$ cat config.mk
export PLATFORM = asap7
export DESIGN_NAME = uart_dbg_frame_parser
export DESIGN_NICKNAME = d
export VERILOG_FILES = /design/src/rtl/uart_dbg_frame_parser.sv
export SDC_FILE = /design/constraint.sdc
export NUM_CORES = 1
export LEC_CHECK = 0
export BUFFER_PORTS_ARGS = -buffer_cell BUFx2_ASAP7_75t_R
export CAP_MARGIN = 20
export CORE_ASPECT_RATIO = 0.7
export CORE_MARGIN = 1
export CORE_UTILIZATION = 59
export CORNER = WC
export DETAILED_ROUTE_END_ITERATION = 8
export PLACE_DENSITY_LB_ADDON = 0.1
export SYNTH_ARGS = -nofsm -noshare
export SYNTH_HDL_FRONTEND = slang
export SYNTH_SLANG_ARGS = --single-unit
export TNS_END_PERCENT = 10
$ cat constraint.sdc
# times in ps, capacitances in fF
create_clock -name clk_i -period 1320 [get_ports clk_i]
set_clock_uncertainty 20 [all_clocks]
set_input_delay 264 -clock clk_i [delete_from_list [all_inputs] [get_ports clk_i]]
set_output_delay 264 -clock clk_i [all_outputs]
set_load 0.5 [all_outputs]
$ cat src/rtl/uart_dbg_frame_parser.sv
// UART debug frame parser: turns READ/WRITE/EXEC/challenge byte frames into byte-memory
// accesses and exec pulses. Optional inter-byte timeout is enabled by UART_DBG_TIMEOUT_EN.
module uart_dbg_frame_parser #(
    parameter int unsigned TimeoutCycles = 100000
) (
    input  logic        clk_i,
    input  logic        rst_i,
    input  logic        rx_valid_i,
    input  logic [7:0]  rx_data_i,
    output logic        rx_ready_o,
    output logic        tx_valid_o,
    output logic [7:0]  tx_data_o,
    input  logic        tx_ready_i,
    output logic        mem_req_o,
    output logic        mem_we_o,
    output logic [63:0] mem_addr_o,
    output logic [7:0]  mem_wdata_o,
    input  logic        mem_gnt_i,
    input  logic        mem_rvalid_i,
    input  logic [7:0]  mem_rdata_i,
    output logic        exec_valid_o,
    output logic [63:0] exec_addr_o,
    output logic        busy_o
);
    localparam logic [7:0] CodeRead  = 8'h11;
    localparam logic [7:0] CodeWrite = 8'h12;
    localparam logic [7:0] CodeExec  = 8'h13;
    localparam logic [7:0] CodeAck   = 8'h06;
    localparam logic [7:0] CodeEot   = 8'h04;

    typedef enum logic [3:0] {
        ST_IDLE  = 4'd0, ST_ADDR  = 4'd1, ST_LEN   = 4'd2, ST_ACK  = 4'd3,
        ST_WDATA = 4'd4, ST_WMEM  = 4'd5, ST_RREQ  = 4'd6, ST_RWAIT = 4'd7,
        ST_RTX   = 4'd8, ST_EOT   = 4'd9, ST_EXEC  = 4'd10
    } state_t;

    state_t      state_r, next_s, state_s;
    logic [7:0]  cmd_r;
    logic [2:0]  cnt_r;
    logic [63:0] addr_r, len_r;
    logic [7:0]  wdata_r, tx_data_s;
    logic        rx_ready_r, tx_valid_r, mem_req_r, mem_we_r, exec_valid_r, busy_r;
    logic [7:0]  tx_data_r;
    logic        rx_fire_s, tx_fire_s, timeout_s;

    assign rx_fire_s = rx_valid_i && rx_ready_r;
    assign tx_fire_s = tx_valid_r && tx_ready_i;

`ifdef UART_DBG_TIMEOUT_EN
    logic [31:0] to_cnt_r;
    logic        wait_s;
    assign wait_s    = (state_r == ST_ADDR) || (state_r == ST_LEN) || (state_r == ST_WDATA);
    assign timeout_s = wait_s && !rx_fire_s && (to_cnt_r == 32'(TimeoutCycles - 32'd1));

    // Inter-byte idle counter, cleared on every accepted byte and outside the waiting states
    always_ff @(posedge clk_i or posedge rst_i) begin
        if (rst_i) begin
            to_cnt_r <= 32'd0;
        end else if (!wait_s || rx_fire_s || timeout_s) begin
            to_cnt_r <= 32'd0;
        end else begin
            to_cnt_r <= to_cnt_r + 32'd1;
        end
    end
`else
    assign timeout_s = 1'b0;
`endif

    // Next-state logic of the frame FSM
    always_comb begin
        next_s = state_r;
        case (state_r)
            ST_IDLE: begin
                if (rx_fire_s) begin
                    if (rx_data_i == CodeAck) begin
                        next_s = ST_ACK;
                    end else if ((rx_data_i == CodeRead) || (rx_data_i == CodeWrite) ||
                                 (rx_data_i == CodeExec)) begin
                        next_s = ST_ADDR;
                    end else begin
                        next_s = ST_IDLE;
                    end
                end else begin
                    next_s = ST_IDLE;
                end
            end
            ST_ADDR:  next_s = (rx_fire_s && cnt_r == 3'd7) ?
                               ((cmd_r == CodeExec) ? ST_ACK : ST_LEN) : ST_ADDR;
            ST_LEN:   next_s = (rx_fire_s && cnt_r == 3'd7) ? ST_ACK : ST_LEN;
            ST_ACK: begin
                // The latched command also remembers a bare challenge (cmd == ACK)
                if (!tx_fire_s) begin
                    next_s = ST_ACK;
                end else if (cmd_r == CodeExec) begin
                    next_s = ST_EXEC;
                end else if (cmd_r == CodeAck) begin
                    next_s = ST_IDLE;
                end else if (len_r == 64'd0) begin
                    next_s = ST_EOT;
                end else if (cmd_r == CodeRead) begin
                    next_s = ST_RREQ;
                end else begin
                    next_s = ST_WDATA;
                end
            end
            ST_WDATA: next_s = rx_fire_s ? ST_WMEM : ST_WDATA;
            ST_WMEM:  next_s = mem_gnt_i ? ((len_r == 64'd1) ? ST_EOT : ST_WDATA) : ST_WMEM;
            ST_RREQ:  next_s = mem_gnt_i ? ST_RWAIT : ST_RREQ;
            ST_RWAIT: next_s = mem_rvalid_i ? ST_RTX : ST_RWAIT;
            ST_RTX:   next_s = tx_fire_s ? ((len_r == 64'd1) ? ST_EOT : ST_RREQ) : ST_RTX;
            ST_EOT:   next_s = tx_fire_s ? ST_IDLE : ST_EOT;
            ST_EXEC:  next_s = ST_IDLE;
            default:  next_s = ST_IDLE;
        endcase
    end

    assign state_s = timeout_s ? ST_IDLE : next_s;

    // Transmit byte for the upcoming state; read data is captured straight from the bus
    always_comb begin
        tx_data_s = 8'h00;
        case (state_s)
            ST_ACK:  tx_data_s = CodeAck;
            ST_EOT:  tx_data_s = CodeEot;
            ST_RTX:  tx_data_s = (state_r == ST_RWAIT) ? mem_rdata_i : tx_data_r;
            default: tx_data_s = 8'h00;
        endcase
    end

    // State register and outputs registered as a decode of the next state
    always_ff @(posedge clk_i or posedge rst_i) begin
        if (rst_i) begin
            state_r      <= ST_IDLE;
            rx_ready_r   <= 1'b0;
            tx_valid_r   <= 1'b0;
            tx_data_r    <= 8'h00;
            mem_req_r    <= 1'b0;
            mem_we_r     <= 1'b0;
            exec_valid_r <= 1'b0;
            busy_r       <= 1'b0;
        end else begin
            state_r      <= state_s;
            rx_ready_r   <= (state_s == ST_IDLE) || (state_s == ST_ADDR) ||
                            (state_s == ST_LEN)  || (state_s == ST_WDATA);
            tx_valid_r   <= (state_s == ST_ACK) || (state_s == ST_RTX) || (state_s == ST_EOT);
            tx_data_r    <= tx_data_s;
            mem_req_r    <= (state_s == ST_WMEM) || (state_s == ST_RREQ);
            mem_we_r     <= (state_s == ST_WMEM);
            exec_valid_r <= (state_s == ST_EXEC);
            busy_r       <= (state_s != ST_IDLE);
        end
    end

    // Frame datapath: command, byte counter, little-endian address/length shift-in, write data
    always_ff @(posedge clk_i or posedge rst_i) begin
        if (rst_i) begin
            cmd_r   <= 8'h00;
            cnt_r   <= 3'd0;
            addr_r  <= 64'd0;
            len_r   <= 64'd0;
            wdata_r <= 8'h00;
        end else begin
            case (state_r)
                ST_IDLE: begin
                    if (rx_fire_s) begin
                        cmd_r <= rx_data_i;
                        cnt_r <= 3'd0;
                    end
                end
                ST_ADDR: begin
                    if (rx_fire_s) begin
                        addr_r <= {rx_data_i, addr_r[63:8]};
                        cnt_r  <= cnt_r + 3'd1;
                    end
                end
                ST_LEN: begin
                    if (rx_fire_s) begin
                        len_r <= {rx_data_i, len_r[63:8]};
                        cnt_r <= cnt_r + 3'd1;
                    end
                end
                ST_WDATA: begin
                    if (rx_fire_s) begin
                        wdata_r <= rx_data_i;
                    end
                end
                ST_WMEM: begin
                    if (mem_gnt_i) begin
                        addr_r <= addr_r + 64'd1;
                        len_r  <= len_r - 64'd1;
                    end
                end
                ST_RTX: begin
                    if (tx_fire_s) begin
                        addr_r <= addr_r + 64'd1;
                        len_r  <= len_r - 64'd1;
                    end
                end
                default: begin
                    cnt_r <= cnt_r;
                end
            endcase
        end
    end

    assign rx_ready_o   = rx_ready_r;
    assign tx_valid_o   = tx_valid_r;
    assign tx_data_o    = tx_data_r;
    assign mem_req_o    = mem_req_r;
    assign mem_we_o     = mem_we_r;
    assign mem_addr_o   = addr_r;
    assign mem_wdata_o  = wdata_r;
    assign exec_valid_o = exec_valid_r;
    assign exec_addr_o  = addr_r;
    assign busy_o       = busy_r;
endmodule

After elaboration in Yosys (flattened, before gate mapping). Cells that the tools add are included.

Register bits after elaboration: 165. Word-level logic and storage cells: 107. Output and inout bits: 150. Bits of input ports: 22.

Multiplexer cells: 33. Reduce and logical (&&, ||, !) cells: 24. Equal/unequal tests: 34. $add $sub $neg: 3.

Operators with widths (count): $mux 64 (6); $pmux 64 s3 (2); $add 64x1->64 const B (1); $eq 64x1->1 const B (1); $logic_not 64->1 (1); $sub 64x1->64 const B (1); $mux 4 (11); $eq 8x5->1 const B (5); $pmux 4 s10 (1); $eq 4x3->1 const B (7); $pmux 8 s3 (1); $eq 4x4->1 const B (5); $eq 4x2->1 const B (4); $eq 8x3->1 const B (2); $ne 2x2->1 const B (6); $eq 4x1->1 const B (2); $logic_not 4->1 (2); $logic_or 1x1->1 (8); $mux 8 (1); $reduce_and 4->1 (2); $mux 2 (3); $mux 3 (2); $pmux 3 s2 (1); $reduce_bool 3->1 (2); 10 further kinds (17).

Logic depth before layout (Yosys ltp).
Depth after elaboration: 11. Mapped depth: 12. Depth with buffers taken out: 9.

Worst setup path after synthesis. OpenSTA, ideal clock, no wires.

Path kind: register -> register. From: register addr_r[0] (netlist: exec_addr_o[0]). To: register addr_r[52] (netlist: exec_addr_o[52]). Arrival: 727.6 ps. Setup slack: 561.9 ps. Setup time: 10.6 ps. Stages on the path, launching flop included: 13. Required time: 1289.4 ps. Path buffers: 4. Period minus slack after synthesis: 758.1 ps. Cells stage by stage: DFFASRHQNx1 -> OR5x1 -> BUFx3 -> OR4x1 -> BUFx6f -> OR3x2 -> OR3x1 -> BUFx6f -> OR2x6 -> OR4x1 -> OR4x1 -> OA211x2 -> BUFx6f.

Longest elaborated chain between the ends: 3. Elaborated cells between the ends (all ways): 4. Classes of those cells: 1 x add/sub; 3 x mux.

RTL lines: from (decl) (RTL line 40) `logic [63:0] addr_r, len_r;`; from (signal assigned) (RTL line 172) `addr_r <= {rx_data_i, addr_r[63:8]};`; from (signal assigned) (RTL line 189) `addr_r <= addr_r + 64'd1;`; from (signal assigned) (RTL line 195) `addr_r <= addr_r + 64'd1;`; $add 64x1->64 (*) (RTL line 189, 195); $mux 64 (on tied branches) (RTL line 194, 188); $pmux 64 s3 (*) (RTL line 163) `case (state_r)`.

Every way passes the cells marked *; elsewhere a longest branch is shown, timed or not. The select of a mux whose other input is x is not followed. A chain may end at the register's enable or synchronous reset.

Worst setup path in the final report.
From: register state_r[0]. To: register len_r[18].

Longest elaborated chain between the ends: 3. Elaborated cells between the ends (all ways): 9. Classes of those cells: 6 x eq/ne; 1 x mux; 2 x reduce/logical.

RTL lines: from (decl) (RTL line 37) `state_t state_r, next_s, state_s;`; from (signal assigned) (RTL line 142) `state_r <= state_s;`; $eq 4x2->1 (tied with other cells) (RTL line 163); $ne 2x2->1 (no source line) / $reduce_bool 3->1 (equally long branches); $reduce_and 4->1 (no source line); to (signal assigned) (RTL line 178) `len_r <= {rx_data_i, len_r[63:8]};`; to (signal assigned) (RTL line 190) `len_r <= len_r - 64'd1;`; to (signal assigned) (RTL line 196) `len_r <= len_r - 64'd1;`; to (decl) (RTL line 40).

Parallel ways exist; a longest one is shown, timed or not.

==> flow_results.xml <==
<?xml version="1.0" encoding="UTF-8"?>
<metrics>
  <group name="outcome">
    <metric name="run_status" unit="">finished, final reports clean</metric>
  </group>
  <group name="worst_setup_path">
    <metric name="path_delay_family" unit="">compound AO/OA/AOI/OAI gates</metric>
    <metric name="path_cells" unit="">INVx1, AND2x2, AOI21x1, BUFx6f, AOI21x1, BUFx5, OA21x2, OA211x2, AOI21x1</metric>
    <metric name="path_class" unit="">reg -&gt; reg</metric>
    <metric name="cp.required" unit="ps">1397</metric>
    <metric name="setup.reg_to_reg.worst_slack" unit="ps">461</metric>
    <metric name="max_stage_delay" unit="ps">134</metric>
    <metric name="critical_path.n_buffers_inverters" unit="">3</metric>
    <metric name="timing.reg2reg.worst_path_depth" unit="">9</metric>
    <metric name="rr_endpoint" unit="">len_r[18]</metric>
    <metric name="worst_path_most_repeated_cell" unit="">AOI21x1</metric>
    <metric name="setup.worst_path.end_class" unit="">flip-flop</metric>
    <metric name="slowest_stage" unit="">DFFASRHQNx1</metric>
    <metric name="start_kind" unit="">flip-flop</metric>
    <metric name="worst-path-max-fanout" unit="">103</metric>
    <metric name="r2r_start" unit="">state_r[0]</metric>
    <metric name="worstPathArrival" unit="ps">936</metric>
  </group>
  <group name="timing">
    <metric name="max_slew.worst_pin.slew" unit="ps">261</metric>
    <metric name="max_slew_margin" unit="">0.185</metric>
    <metric name="final_hold_viol_count" unit="">0</metric>
    <metric name="final_period_minus_worst_setup_slack" unit="ps">859</metric>
    <metric name="rsz0062_at_grt" unit="">false</metric>
    <metric name="max_freq" unit="GHz">1.16</metric>
    <metric name="setup_tns_final" unit="ps">0</metric>
    <metric name="hold_slack" unit="ps">70.3</metric>
    <metric name="post-route-period-util" unit="">0.651</metric>
    <metric name="timing.final.setup_violations" unit="">0</metric>
    <metric name="slew_violations" unit="">0</metric>
  </group>
  <group name="detailed_routing">
    <metric name="avgViaCountPerCell" unit="">8.34</metric>
    <metric name="wl_per_cell" unit="um">2.30</metric>
    <metric name="antenna_left" unit="">0</metric>
    <metric name="detailedRoute.firstPassIterationCount" unit="">4</metric>
    <metric name="drc" unit="">0</metric>
    <metric name="initialDrtViolationCount" unit="">420</metric>
    <metric name="postRouteWirelength" unit="um">3660</metric>
    <metric name="detailroute.via_count" unit="">13271</metric>
  </group>
  <group name="flow_run">
    <metric name="maxCapViolCount" unit="">0</metric>
  </group>
  <group name="synthesis">
    <metric name="synth_seq_cells" unit="">165</metric>
    <metric name="syn_inst" unit="">1272</metric>
    <metric name="yosysSeqAreaShare" unit="">0.382</metric>
    <metric name="synth-async-reset-ratio" unit="">1.00</metric>
    <metric name="syn_area_per_cell" unit="um^2">0.129</metric>
    <metric name="synthesis.area" unit="um^2">164</metric>
    <metric name="ys_types" unit="">35</metric>
    <metric name="yosysWarningCount" unit="">1</metric>
    <metric name="synthFlopType" unit="">DFFASRHQNx1</metric>
  </group>
  <group name="floorplanning">
    <metric name="placeableCoreArea" unit="um^2">274</metric>
    <metric name="die-width" unit="um">21.9</metric>
    <metric name="io_pins" unit="">172</metric>
    <metric name="die_area" unit="um^2">349</metric>
    <metric name="chipHeight" unit="um">15.9</metric>
    <metric name="start_util" unit="">0.598</metric>
    <metric name="count_of_standard_cell_rows" unit="">51</metric>
  </group>
  <group name="placed_design">
    <metric name="placement.cell_area" unit="um^2">176</metric>
    <metric name="dp.final_hpwl" unit="um">2550</metric>
    <metric name="placement.io_buffers" unit="">171</metric>
    <metric name="numPlacedInstances" unit="">1560</metric>
    <metric name="gpl.final_weighted_congestion" unit="">0.566</metric>
  </group>
  <group name="final_layout">
    <metric name="post_route_cells_drive_above_1_share" unit="">0.258</metric>
    <metric name="most-common-layout-cells" unit="">174 x BUFx2, 165 x DFFASRHQNx1, 165 x TIEHIx1, 157 x AO21x1, 135 x INVx1</metric>
    <metric name="finalNonFillerCells" unit="">1592</metric>
    <metric name="flow.area_growth_from_synthesis" unit="%">10.5</metric>
    <metric name="fin_nets" unit="">1499</metric>
    <metric name="diodes" unit="">0</metric>
    <metric name="post-route-cell-area" unit="um^2">181</metric>
    <metric name="finish.utilization" unit="">0.661</metric>
    <metric name="most_common_cell_after_layout_fill_and_taps_aside" unit="">BUFx2</metric>
    <metric name="total_of_fill_cells_in_the_finished_design" unit="">1566</metric>
  </group>
  <group name="grt">
    <metric name="grt_util_all_layers" unit="">0.125</metric>
    <metric name="grt_max_degree" unit="">104</metric>
    <metric name="grt-ovfl-total" unit="">0</metric>
    <metric name="grt_first_pass_wirelength" unit="um">5730</metric>
    <metric name="first_global_vias" unit="">11096</metric>
  </group>
  <group name="cts">
    <metric name="clk_pin_slew_worst_paths" unit="ps">26</metric>
    <metric name="ctsResizeCount" unit="">0</metric>
    <metric name="clk_latency" unit="ps">133</metric>
    <metric name="ctsHtreeMaxLevel" unit="">4</metric>
    <metric name="tritoncts.num_buffers" unit="">17</metric>
    <metric name="ctsRootBufferMaster" unit="">BUFx4</metric>
    <metric name="postCtsSetupRepairBufs" unit="">0</metric>
    <metric name="hold_buffers" unit="">0</metric>
    <metric name="cts-root-to-sink-buffers" unit="">2</metric>
    <metric name="clock_sink_count" unit="">165</metric>
    <metric name="tritoncts" unit="">built</metric>
  </group>
  <group name="hold_path">
    <metric name="worst_hold_path.num_cells" unit="">1</metric>
    <metric name="worst_min_delay_path_category" unit="">reg -&gt; reg</metric>
    <metric name="hold_path_end" unit="">len_r[19]</metric>
    <metric name="hold_start" unit="">len_r[19]</metric>
  </group>
  <group name="power_and_ir_drop">
    <metric name="vdd.ir_drop.worst" unit="mV">1.29</metric>
    <metric name="p_leak" unit="uW">1.76</metric>
    <metric name="cellPowerDensity" unit="nW/um^2">3980</metric>
  </group>
</metrics>
kinds of logic (layout without fill, tap and decap cells):
kind of cell    after synthesis  count (layout)  share of synthesized area
simple gates                332             332                      0.189
compound gates              477             477                      0.318
buf+inv                     295             349                      0.109
fa+ha+maj                     1               1                   0.000802
other cells                   1             165                   0.000267
flops                       165             165                      0.382
xor+xnor                      1               1                   0.000980
Yosys cell counts, types with 3 or more instances:
cell type	number	area share
OA211x2	8	0.0057
OR5x1	6	0.0043
AO21x1	160	0.086
AND3x1	55	0.029
OA21x2	104	0.065
AO32x1	30	0.021
BUFx2	155	0.069
OA22x2	5	0.0045
AND5x1	11	0.0078
BUFx6f	3	0.0027
AOI22x1	17	0.015
OAI21x1	36	0.026
AOI21x1	29	0.021
OAI22x1	32	0.029
DFFASRHQNx1	165	0.38
AO22x1	51	0.041
OR4x1	35	0.022
OR3x1	51	0.027
AND4x1	40	0.025
INVx1	136	0.036
AND2x2	33	0.018
NAND2x1	38	0.020
OR2x2	13	0.0069
NOR2x1	45	0.024
metal layers:
| metal | wire length [um] | GRT usage |
|---|---|---|
| M3 | 1600 | 0.218 |
| M4 | 486 | 0.0348 |
| M7 | 0 | 0 |
| M6 | 0 | 0 |
| M5 | 124 | 0.0235 |
| M2 | 1440 | 0.343 |
sequential cells by signal, summed over array words and instances, names as in the netlist:
register / flops
exec_addr_o: 64
len_r: 64
cmd_r: 8
mem_wdata_o: 8
tx_data_o: 8
state_r: 4
cnt_r: 3
busy_o: 1
exec_valid_o: 1
mem_req_o: 1
mem_we_o: 1
rx_ready_o: 1
tx_valid_o: 1
report_power, final:
group          total [uW]  switching, uW  internal [uW]
combinational         355            169            185
sequential            264           73.4            190
clock                 101           45.7           55.7
total                 720            288            431
worst reg2reg max path, stage delays in order, from the launching register on:
cell	delay (ps)
DFFASRHQNx1	134
INVx1	62
AND2x2	65
AOI21x1	27
BUFx6f	89
AOI21x1	124
BUFx5	111
OA21x2	114
OA211x2	59
AOI21x1	21
stage by stage:
stage | setup WS [ps] | power (uW)
finish | 461 | 720
global route | 445 | 747
CTS | 498 | 718
detailed placement | 469 | 617
global placement | 469 | 612
floorplan | 244 | 556
worst max path at each step:
stage / endpoint / cells after the start / slack [ps] / startpoint
floorplan: busy_o / 1 / 244 / rst_i
global placement: exec_addr_o[6] / 7 / 469 / tx_ready_i
detailed placement: exec_addr_o[4] / 7 / 469 / tx_ready_i
CTS: exec_addr_o[9] / 8 / 498 / state_r[0]
global route: len_r[18] / 9 / 445 / state_r[0]
finish: len_r[18] / 9 / 461 / state_r[0]
area by class of cell:
class                   instances  area (um^2)  share of cell area
repair buffers                181         13.5              0.0749
clock inverters                 9        0.816             0.00452
multi-input cells             811         83.3               0.461
flip-flops and latches        165         62.5               0.346
inverters                     136         5.99              0.0331
clock buffers                  23         4.34              0.0240
tie cells                     165         7.22              0.0399
well taps                     102         2.97              0.0165
Note: power is estimated with default switching activity, not from simulation.
